File: config.mk
export PLATFORM = ihp-sg13g2
export DESIGN_NAME = piso_serializer
export DESIGN_NICKNAME = d
export VERILOG_FILES = /design/src/rtl/ser_pkg.sv /design/src/rtl/bit_tick_gen.sv /design/src/rtl/piso_serializer.sv
export SDC_FILE = /design/constraint.sdc
export NUM_CORES = 1
export LEC_CHECK = 0
export BUFFER_PORTS_ARGS = -buffer_cell sg13g2_buf_2
export CORE_AREA = 18 18 81 84
export DETAILED_ROUTE_END_ITERATION = 6
export DIE_AREA = 0 0 99 102
export PLACE_DENSITY = 0.41
export SLEW_MARGIN = 5
export SYNTH_ARGS = -nofsm -noshare
export SYNTH_HDL_FRONTEND = slang
export SYNTH_SLANG_ARGS = --single-unit
export TNS_END_PERCENT = 5
File: constraint.sdc
create_clock -name clk -period 1.2 [get_ports clk]
set_clock_uncertainty 0.15 [all_clocks]
set_input_delay 0.06 -clock clk [delete_from_list [all_inputs] [get_ports clk]]
set_output_delay 0.06 -clock clk [all_outputs]
set_load 0.05 [all_outputs]
File: src/rtl/ser_pkg.sv
// Shared types and default sizing for the serializer and its downstream
// 4-bit serial-in shift register.
package ser_pkg;

  typedef enum logic {
    IDLE  = 1'b0,
    SHIFT = 1'b1
  } ser_state_e;

  localparam int SER_WIDTH = 4;
  localparam int SER_DIV   = 1;

  // Counter width that stays at least one bit even for a divide-by-one.
  function automatic int cnt_w(input int n);
    return (n > 1) ? $clog2(n) : 1;
  endfunction

endpackage

File: src/rtl/bit_tick_gen.sv
// Bit-period clock-enable divider: marks the first and last cycle of each
// serial bit period while enabled; restart realigns to a fresh period.
module bit_tick_gen
  import ser_pkg::*;
#(
  parameter int DIV = SER_DIV
) (
  input  logic clk,
  input  logic rst,
  input  logic en,
  input  logic restart,
  output logic per_start,
  output logic per_end
);

  localparam int            CW   = cnt_w(DIV);
  localparam logic [CW-1:0] LAST = CW'(DIV - 1);

  logic [CW-1:0] div_cnt;

  always_ff @(posedge clk or posedge rst) begin
    if (rst)                                  div_cnt <= '0;
    else if (restart || !en || div_cnt == LAST) div_cnt <= '0;
    else                                      div_cnt <= div_cnt + CW'(1);
  end

  assign per_start = en && (div_cnt == '0);
  assign per_end   = en && (div_cnt == LAST);

endmodule

File: src/rtl/piso_serializer.sv
// Parallel-in/serial-out serializer with valid/ready input and a divided
// bit rate; back-to-back words stream with no idle bit between them.
module piso_serializer
  import ser_pkg::*;
#(
  parameter int WIDTH     = SER_WIDTH,
  parameter int DIV       = SER_DIV,
  parameter bit MSB_FIRST = 1'b1
) (
  input  logic             clk,
  input  logic             rst,
  input  logic [WIDTH-1:0] din,
  input  logic             din_valid,
  output logic             din_ready,
  output logic             out,
  output logic             out_valid,
  output logic             bit_stb,
  output logic             busy,
  output logic             done
);

  localparam int            BW    = $clog2(WIDTH);
  localparam logic [BW-1:0] LASTB = BW'(WIDTH - 1);

  ser_state_e       state, state_nxt;
  logic [WIDTH-1:0] shreg;
  logic [BW-1:0]    bit_cnt;
  logic             done_q;
  logic             per_start, per_end, word_end, accept;

  assign busy = (state == SHIFT);

  bit_tick_gen #(.DIV(DIV)) u_tick (
    .clk       (clk),
    .rst       (rst),
    .en        (busy),
    .restart   (accept),
    .per_start (per_start),
    .per_end   (per_end)
  );

  assign word_end = per_end && (bit_cnt == LASTB);
  assign accept   = din_valid && din_ready;

  // Ready opens only in IDLE and on the final cycle of a word, so a held
  // din_valid can never reload the word already being shifted.
  always_comb begin
    state_nxt = state;
    din_ready = 1'b0;
    case (state)
      IDLE: begin
        din_ready = 1'b1;
        if (din_valid) state_nxt = SHIFT;
      end
      SHIFT: begin
        din_ready = word_end;
        if (word_end && !din_valid) state_nxt = IDLE;
      end
      default: state_nxt = IDLE;
    endcase
  end

  always_ff @(posedge clk or posedge rst) begin
    if (rst) state <= IDLE;
    else     state <= state_nxt;
  end

  always_ff @(posedge clk or posedge rst) begin
    if (rst) begin
      shreg   <= '0;
      bit_cnt <= '0;
      done_q  <= 1'b0;
    end else begin
      done_q <= word_end;
      if (accept) begin
        shreg   <= din;
        bit_cnt <= '0;
      end else if (per_end) begin
        shreg   <= MSB_FIRST ? {shreg[WIDTH-2:0], 1'b0} : {1'b0, shreg[WIDTH-1:1]};
        bit_cnt <= word_end ? '0 : bit_cnt + BW'(1);
      end
    end
  end

  assign out       = busy && (MSB_FIRST ? shreg[WIDTH-1] : shreg[0]);
  assign out_valid = busy;
  assign bit_stb   = per_start;
  assign done      = done_q;

endmodule

==> Word-level counts from Yosys, hierarchy flattened <==
Index checks and enable logic that the tools add are counted.
{ "word_totals": {"reg_bits": 9} }
{ "classes": {"n_addsub": 2, "n_eq_ne": 1, "n_mux": 10, "n_bitwise": 2, "reduce_logical": 10} }
{ "op_table": {"columns": ["operator", "count"], "rows": [
  ["4-bit 2-to-1 mux", 2],
  ["2-bit 2-to-1 mux", 3],
  ["1-bit logical AND", 5],
  ["1-bit one-hot mux with 2 select lines", 2],
  ["1-bit 2-to-1 mux", 3],
  ["2-bit by 1-bit adder with 2-bit output (second input constant)", 1],
  ["2-bit == test (second input constant)", 1],
  ["1-bit logical NOT", 2],
  ["1-bit logical OR", 2],
  ["1-bit NOT", 2],
  ["2-bit nonzero test", 1],
  ["1-bit adder (second input constant)", 1]
]} }

==> Depth between registers and ports, before layout <==
Gate-level depths: netlist of run 1.
{ "depth": {"ltp_word": 8, "depth_mapped": 4} }

==> Cells and area by module <==
From an unflattened synthesis of run 1, not the netlist that was laid out.
{ "unflattened": {"cells_unflattened": 33, "hier_area_um2": 693.1} }
{ "modules_own_cells": {"columns": ["module", "n_inst", "cells_per_inst", "area_per_inst_um2"], "rows": [
  ["piso_serializer", 1, 31, 678.6],
  ["bit_tick_gen", 1, 2, 14.5]
]} }

==> Least setup slack after synthesis of run 1 <==
No wires, ideal clock.
{ "synth_path": {"path_type": "register -> register", "from": "register state, in the netlist busy", "to": "register state, in the netlist busy", "setup_time_ps": 131, "arrival_ps": 847, "required_ps": 919, "slack_ps": 72, "stages_incl_launch_ff": 4, "path_cell_list": "dfrbpq_1 > buf_8 > nand2_1 > nand2_1"} }
{ "synth_between": {"elab_chain_len": 5, "word_cells_on_any_way": 6, "cone_classes": "2 x mux; 1 x bitwise; 3 x reduce/logical"} }
{ "synth_rtl": {"columns": ["item", "line_no", "source"], "rows": [
  ["from (decl)", "piso_serializer.sv:25", "ser_state_e state, state_nxt;"],
  ["from (signal assigned)", "piso_serializer.sv:65", "else state <= state_nxt;"],
  ["1-bit logical AND", "bit_tick_gen.sv:28", "assign per_end = en && (div_cnt == LAST);"],
  ["1-bit logical AND", "piso_serializer.sv:42", "assign word_end = per_end && (bit_cnt == LASTB);"],
  ["1-bit logical AND", "piso_serializer.sv:57", "if (word_end && !din_valid) state_nxt = IDLE;"],
  ["1-bit 2-to-1 mux", "piso_serializer.sv:57", null],
  ["1-bit one-hot mux with 2 select lines (*)", "piso_serializer.sv:50", "case (state)"],
  ["via state_nxt", "piso_serializer.sv:25", null]
]} }
The timed path passes the listed nets; every way through them passes the cells marked *.
A chain may end at the register's enable or synchronous reset.

==> Final worst setup path of run 1 <==
{ "layout_path": {"from": "register state, in the netlist busy", "to": "output din_ready"} }
{ "layout_between": {"elab_chain_len": 3, "word_cells_on_any_way": 4, "cone_classes": "1 x mux; 1 x bitwise; 2 x reduce/logical"} }
{ "layout_rtl": {"columns": ["item", "line_no", "source"], "rows": [
  ["1-bit logical AND", "bit_tick_gen.sv:28", null],
  ["1-bit logical AND", "piso_serializer.sv:42", null],
  ["1-bit one-hot mux with 2 select lines (*)", "piso_serializer.sv:50", null],
  ["to (decl)", "piso_serializer.sv:14", "output logic din_ready,"]
]} }
Every way passes the cells marked *; elsewhere a longest branch is shown, timed or not.

==> results_dict.tcl, run 1 <==
set metrics [dict create \
    status "completed" \
    dr.first_iter.drc_count 3 \
    cts.sinks 8 \
    die_w_um 99 \
    grt_overflow 0 \
    dieHeight_um 102 \
    syn_area_um2 697 \
    required_ps 990 \
    cap_violations 0 \
    cts_resized 0 \
    hold_class "input port to asynchronous set/reset pin" \
    drt-pass1-iter-count 2 \
    finalCritPeriodShare_pct 87.4 \
    crit_fanout 7 \
    slew_viol_final 0 \
    wl_mm 1.12 \
    clk_pin_slew_ps 50 \
    syn_avg_cell_area_um2 21.8 \
    setup_tns_ps 0 \
    period_needed_ps 1050 \
    dpl.hpwl_um 909 \
    track_usage_pct 1.61 \
    num_rows 17 \
    setup.worst_path.end_class "output pin" \
    insertion_delay_ps 140 \
    worstSetupPathType "flip-flop to output pin" \
    core_area_um2 4010 \
    ys_seq_area_share_pct 56.3 \
    rsz0062_at_grt "false" \
    synth.distinct_cells 15 \
    post_drt_wl_per_cell_um 22.0 \
    tightest_slew_ps 213 \
    grt_max_degree 9 \
    yosysTopAreaCell "dfrbpq_1" \
    synth_commonest_cells "dfrbpq_1, mux2_1, buf_1, inv_1, nand2_1" \
    grt_pass1_wl_mm 1.73 \
    cts_buffers 3 \
    cts.root.buffer_cell "buf_2" \
    metal4WireLength_um 0 \
    route.detailed.drc 0 \
    pin_count 13 \
    place.gp.congestion 0.451 \
    powerDensity_nw_per_um2 1250 \
    layout-drive-gt1-share_pct 35.3 \
    fin_util_pct 22.2 \
    antenna_found_initial 0 \
    portBuffers 12 \
    p_total_uw 1110 \
    taps 0 \
    relSlewSlack_pct 91.5 \
    fill_cells 288 \
    final-hold-violation-count 0 \
    ys.flop_type "dfrbpq_1" \
    setup_viol 0 \
    diodes 0 \
    cp-start-kind "flip-flop" \
    fmax_ghz 0.954 \
    syn_inst 32 \
    rr_endpoint "bit_cnt[1]" \
    drv_fanout 0 \
    die-area_um2 10100 \
    r2r_slack_ps 300 \
    wl_metal3_um 494 \
    ant_nets 0 \
    cts_setup_buffers 0 \
    synthTopCellsByArea "dfrbpq_1, mux2_1, buf_8" \
    grt_pass1_vias 296 \
    synth_nets 39 \
    ys_ff_latch 8 \
    cts_htree_levels 1 \
    initial_core_util_pct 17.4 \
    syn_to_final_growth_pct 27.9 \
    synth_top_cell_area_share_pct 56.3 \
    drt-metal2-wl_um 625 \
    ys.warnings.count 1 \
    vias 268 \
    worst_ep_arrival_time_ps 840 \
    cts_tree "built" \
    nNetsFinal 60 \
    r2r_cells 4 \
    cts_max_path_buffers 2 \
    post_drt_via_cell_ratio 5.25 \
    p_leak_uw 0.199 \
    timing.rr.start "busy" \
    irDropWorstVdd_v 0.00249 \
]
repair_timing:
item | 4_1_cts | 5_1_grt
endpoints found under the setup margin | 0 | 0
endpoints found under the hold margin | 5 | 0
hold buffers | 5 | 0
where the power goes:
| part | switching [uW] | internal, uW |
|---|---|---|
| sequential | 54.4 | 516 |
| combinational | 240 | 197 |
| clock | 54.6 | 49.4 |
| total | 349 | 763 |
cell families (layout without fill, tap and decap cells):
kind of cell	after synthesis	in the layout	share of synthesized area (%)
muxes	8	8	20.8
DFF	8	8	56.3
and+or+nand+nor	7	7	9.12
buffers and inverters	6	25	8.07
AOI/OAI and AO/OA	2	2	3.64
xor gates and xnor gates	1	1	2.08
cell usage in the layout, fill, tap and decap left out:
cell type      synthesis  layout
nor2b_1                1       1
dlygate4sd3_1          0       5
a22oi_1                1       1
buf_2                  0      15
nand2_1                2       2
dfrbpq_1               8       8
nand2_2                1       1
and2_1                 1       1
inv_2                  1       1
xor2_1                 1       1
and3_1                 1       1
a21oi_2                1       1
inv_1                  2       2
buf_1                  2       2
nor2_1                 1       1
mux2_1                 8       8
state kept, by name, indices dropped and copies added (netlist names):
| signal | count |
|---|---|
| bit_cnt | 2 |
| busy | 1 |
| done | 1 |
| shreg | 4 |
metrics by stage:
stage          hold WS [ps]  worst slack, ps  cell area, um^2  std cells
2_1_floorplan          6.29             72.1              697         32
3_3_place_gp            103              283              782         43
3_5_place_dp           92.1              291              782         43
4_1_cts                 156              153              891         51
5_1_grt                 179             94.5              891         51
6_report                138              152              891         51
worst max-delay path, cell delays in order, from the launching register on:
cell and delay [ps]:
dfrbpq_1 270, buf_1 160, nand2_1 100, buf_2 160
cell type report:
cell class                 count  area [um^2]  area share [%]
inverter                       3         18.1            2.04
timing repair buffer          19          205            23.0
multi-input combinational     18          249            27.9
sequential                     8          392            44.0
clock buffer                   3         27.2            3.05
routing by layer:
| layer | global-route usage [%] | part of all wire (%) | vias up |
|---|---|---|---|
| Metal4 | 0 | 0 | 0 |
| Metal2 | 3.95 | 56 | 119 |
| Metal3 | 2.60 | 44 | 0 |
| Metal5 | 0 | 0 | - |
| Metal1 | - | - | 149 |
worst max-delay path by stage:
stage,from,end,slack (ps),cells past startpoint
after CTS,busy,din_ready,150,3
after global placement,busy,bit_cnt[1],280,4
after detailed placement,bit_cnt[0],shreg[2],290,3
after floorplan,busy,busy,70,3
final,busy,din_ready,150,3
after global routing,busy,din_ready,90,3
Power figures use the tool's default switching activity.
==> inputs of run 2 (changes only) <==
PLACE_DENSITY = default   (was 0.41)
==> run 2 against run 1 <==
- setup slack worse by 40 ps
- global-route usage rose by 0.13 points
- sequential power about the same
- first-iteration DRC count increased to 3.3 times the previous value
- critical path type unchanged
- clock-buffer cell count stayed put
- highest routed layer is now Metal4
- largest power group unchanged
==> results_dict.tcl, run 2 (same netlist as run 1, synthesis figures left out) <==
set metrics [dict create \
    p_total_uw 1110 \
    tightest_slew_ps 217 \
    busiest_layer "Metal2" \
    dieHeight_um 102 \
    rsz0062_at_grt "false" \
    cts.sinks 8 \
    dpl.hpwl_um 922 \
    top_regs "shreg (4), bit_cnt (2)" \
    fin_cells 51 \
    layout-drive-gt1-share_pct 37.3 \
    grtUsagemetal2_pct 3.95 \
    cap_violations 0 \
    cts_tree "built" \
    largest_reg_flops 4 \
    layout_commonest_cell "buf_2" \
    cp-start-kind "flip-flop" \
    p_comb_share_pct 39.7 \
    setup.worst_path.end_class "output pin" \
    core_area_um2 4010 \
    worstSetupPathType "flip-flop to output pin" \
    drt-pass1-iter-count 4 \
    grt_pass1_vias 294 \
    worst_ep_arrival_time_ps 880 \
    cts.root.buffer_cell "buf_2" \
    worst_slack_ps 112 \
    cts_max_path_buffers 2 \
    fmax_ghz 0.919 \
    status "completed" \
    r2r_cells 5 \
    post_dp_cell_area_um2 782 \
    syn_to_final_growth_pct 28.1 \
    hold_class "input port to asynchronous set/reset pin" \
    timing.rr.start "busy" \
    relSlewSlack_pct 91.4 \
    portBuffers 12 \
    track_usage_pct 1.73 \
    grt_max_degree 9 \
    grt_pass1_wl_mm 1.81 \
    period_needed_ps 1090 \
    insertion_delay_ps 140 \
    taps 0 \
    required_ps 990 \
    route.detailed.drc 0 \
    setup_tns_ps 0 \
    rr_endpoint "bit_cnt[1]" \
    switching_share_pct 31.2 \
    die-area_um2 10100 \
    ant_nets 0 \
    pin_count 13 \
    die_w_um 99 \
    clkPwrFrac_pct 9.1 \
    post_drt_wl_per_cell_um 21.6 \
    post_drt_via_cell_ratio 5.08 \
    grt_use_metal4_pct 0 \
    place_inst 43 \
    vias 259 \
    powerDensity_nw_per_um2 1250 \
    wl_mm 1.10 \
    r2r_slack_ps 240 \
    grt_overflow 0 \
    clk_pin_slew_ps 40 \
    dr.first_iter.drc_count 10 \
    place.gp.congestion 0.470 \
    finalInstanceArea_um2 893 \
    p_leak_uw 0.198 \
    finalCritPeriodShare_pct 90.7 \
    antenna_found_initial 0 \
    cts_htree_levels 1 \
    diodes 0 \
    power_frac_seq_pct 51.2 \
    initial_core_util_pct 17.4 \
    final-hold-violation-count 0 \
    grtUsagemetal3_pct 3.05 \
    irDropWorstVdd_v 0.00240 \
    pre_cts_ws_ps 201 \
    drv_fanout 0 \
    layout_common_cells "buf_2, mux2_1, dfrbpq_1" \
    num_rows 17 \
    power.switching_uw 347 \
    cts_buffers 3 \
    slew_viol_final 0 \
    cts_setup_buffers 0 \
    nNetsFinal 60 \
    crit_fanout 6 \
    setup_viol 0 \
    regMostFlops "shreg" \
    p_int_uw 765 \
]
-- run 2: cell types whose count changed in the layout (fill, tap and decap cells not counted) --
cell,delta
buf_1,-1
buf_2,+1
-- run 2: how the worst max path moves through the flow --
stage | start | endpoint | slack [ps] | cells past startpoint
final | busy | din_ready | 110 | 4
after global routing | busy | din_ready | 10 | 4
after CTS | busy | din_ready | 50 | 4
after detailed placement | busy | bit_cnt[1] | 200 | 5
after global placement | busy | bit_cnt[1] | 220 | 5
after floorplan | busy | busy | 70 | 3
-- run 2: per-layer routing --
metal   vias up  routed length (um)
Metal1      148                   -
Metal2      109                 550
Metal3        2                 549
Metal4        0                   1
Metal5        -                   0
-- run 2: area by class of cell --
cell class | count | area (um^2)
fill | 290 | 3120
inverter | 3 | 18.1
multi-input combinational | 18 | 249
clock buffer | 3 | 27.2
sequential | 8 | 392
timing repair buffer | 19 | 207
-- run 2: metrics by stage --
step	hold slack, ps	util (%)
6_report	143	22.3
5_1_grt	166	22.3
4_1_cts	151	22.2
3_5_place_dp	96.1	19.5
3_3_place_gp	88.6	19.5
2_1_floorplan	6.29	-
-- run 2: critical path: stages (launching register included) --
cell      delay, ps
dfrbpq_1        240
buf_2           140
buf_1           120
nand2_1          80
buf_2           150
-- run 2: timing repair --
item | in CTS | in global routing
hold endpoints to repair | 5 | 0
resized for setup | 0 | 1
setup endpoints to repair | 0 | 1
hold buffers | 5 | 0
-- run 2: power by group through the flow --
stage          Sequential [uW]  Clock, uW  Combinational, uW
3_5_place_dp               577          0                435
2_1_floorplan              608          0                320
3_3_place_gp               571          0                430
5_1_grt                    582        120                478
4_1_cts                    572        105                446
6_report                   570        101                441
==> inputs of run 3 (changes only) <==
CORE_AREA = 25 25 88 91   (was 18 18 81 84)
DIE_AREA = 0 0 113 116   (was 0 0 99 102)
PLACE_DENSITY_LB_ADDON = 0.3   (was default)
==> run 3 against run 2 <==
- sequential cell count stayed put
- non-clock buffer count did not move
- critical path depth fell by 1
- clock-buffer cell count unchanged
- cell count did not move
- sequential share of layout area grew 0.089 points
- die area grew 30%
- power is 0.17% higher
==> results_dict.tcl, run 3 (same netlist as run 1, synthesis figures left out) <==
set metrics [dict create \
    dieHeight_um 116 \
    final-hold-violation-count 0 \
    antenna_found_initial 0 \
    core_area_um2 4010 \
    finalCritPeriodShare_pct 85.1 \
    track_usage_pct 1.51 \
    ant_nets 0 \
    initial_core_util_pct 17.4 \
    largest_reg_flops 4 \
    regMostFlops "shreg" \
    slew_viol_final 0 \
    fmax_ghz 0.979 \
    cpMaxStageDelayCell "dfrbpq_1" \
    grt_overflow 0 \
    hold_ws_ps 147 \
    wl_metal3_um 671 \
    crit_fanout 7 \
    clk_pin_slew_ps 50 \
    metal4WireLength_um 0 \
    dr.first_iter.drc_count 8 \
    drv_fanout 0 \
    taps 0 \
    dpl.hpwl_um 991 \
    die_w_um 113 \
    timing.rr.start "busy" \
    portBuffers 12 \
    clkPwrFrac_pct 9.6 \
    setup_viol 0 \
    rsz0062_at_grt "false" \
    diodes 0 \
    powerDensity_nw_per_um2 1250 \
    path_cells "buf_1 > nand2_1 > buf_2" \
    status "completed" \
    post_drt_wl_per_cell_um 25.6 \
    p_int_uw 763 \
    r2r_slack_ps 250 \
    critPathCapture "din_ready" \
    cp-start-kind "flip-flop" \
    layout-drive-gt1-share_pct 35.3 \
    slowest_delay_ps 270 \
    pin_count 13 \
    cts_tree "built" \
    num_rows 17 \
    drt-metal2-wl_um 636 \
    layout_common_cells "buf_2, mux2_1, dfrbpq_1" \
    grt_pass1_vias 294 \
    cts.root.buffer_cell "buf_2" \
    grt_max_degree 9 \
    switching_share_pct 31.5 \
    required_ps 990 \
    period_needed_ps 1020 \
    worstSetupPathType "flip-flop to output pin" \
    nNetsFinal 60 \
    syn_to_final_growth_pct 27.9 \
    p_comb_share_pct 39.1 \
    cts_max_path_buffers 2 \
    tightest_slew_ps 228 \
    setup_tns_ps 0 \
    cap_violations 0 \
    layout_commonest_cell "buf_2" \
    relSlewSlack_pct 90.9 \
    drt-pass1-iter-count 2 \
    hold_class "input port to asynchronous set/reset pin" \
    route.detailed.drc 0 \
    post_drt_via_cell_ratio 5.14 \
    setup.worst_path.end_class "output pin" \
    grt_pass1_wl_mm 1.99 \
    cts_buffers 3 \
    cts_resized 0 \
    wl_mm 1.31 \
    die-area_um2 13100 \
    rr_endpoint "shreg[3]" \
    irDropWorstVdd_v 0.00229 \
    place.gp.congestion 0.488 \
    insertion_delay_ps 150 \
    p_leak_uw 0.198 \
    power_frac_seq_pct 51.3 \
    r2r_cells 3 \
    top_regs "shreg (4), bit_cnt (2)" \
    vias 262 \
    cts_htree_levels 1 \
    worst_ep_arrival_time_ps 810 \
    critPathLaunch "busy" \
    power.switching_uw 351 \
    cts.sinks 8 \
]
## run 3: cell types whose count changed in the layout (fill, tap and decap cells not counted)
cell / before / now
buf_1: 1 / 2
buf_2: 16 / 15
## run 3: routing by layer
| metal | up-vias | share of wire [%] | track usage, % |
|---|---|---|---|
| Metal3 | 0 | 51 | 2.58 |
| Metal5 | - | 0 | 0 |
| Metal2 | 112 | 49 | 3.55 |
| Metal1 | 150 | - | - |
| Metal4 | 0 | 0 | 0 |
## run 3: worst max-delay path, delay by kind of cell, from the launching register on
family,cells,cell delay [ps]
buffers and inverters,2,300
DFF,1,270
and+or+nand+nor,1,90
## run 3: what timing repair did
action	in CTS	in global routing
setup buffers	0	0
hold endpoints to repair	6	0
setup endpoints to repair	0	0
hold buffers	5	0
## run 3: worst min-delay path by stage
stage,to
after floorplan,busy
after global placement,shreg[1]
after detailed placement,busy
after CTS,shreg[0]
after global routing,bit_cnt[0]
final,shreg[2]
## run 3: area by class of cell
class	count	area [um^2]
Multi-Input combinational cell	18	249
Clock buffer	3	27.2
Timing Repair Buffer	19	205
Inverter	3	18.1
Sequential cell	8	392
Fill cell	287	3120
## run 3: power by group through the flow
stage	combinational [uW]	sequential (uW)	clock (uW)
after floorplan	320	608	0
after CTS	446	573	114
after global placement	438	576	0
after detailed placement	434	579	0
after global routing	471	586	124
final	436	572	107
## run 3: metrics by stage
stage	instances	total power [uW]	cell area (um^2)	util [%]	setup slack, ps
2_1_floorplan	32	929	697	-	72.1
6_report	51	1110	891	22.2	179
4_1_cts	51	1130	891	22.2	156
3_3_place_gp	43	1010	782	19.5	290
3_5_place_dp	43	1010	782	19.5	252
5_1_grt	51	1180	891	22.2	95.0
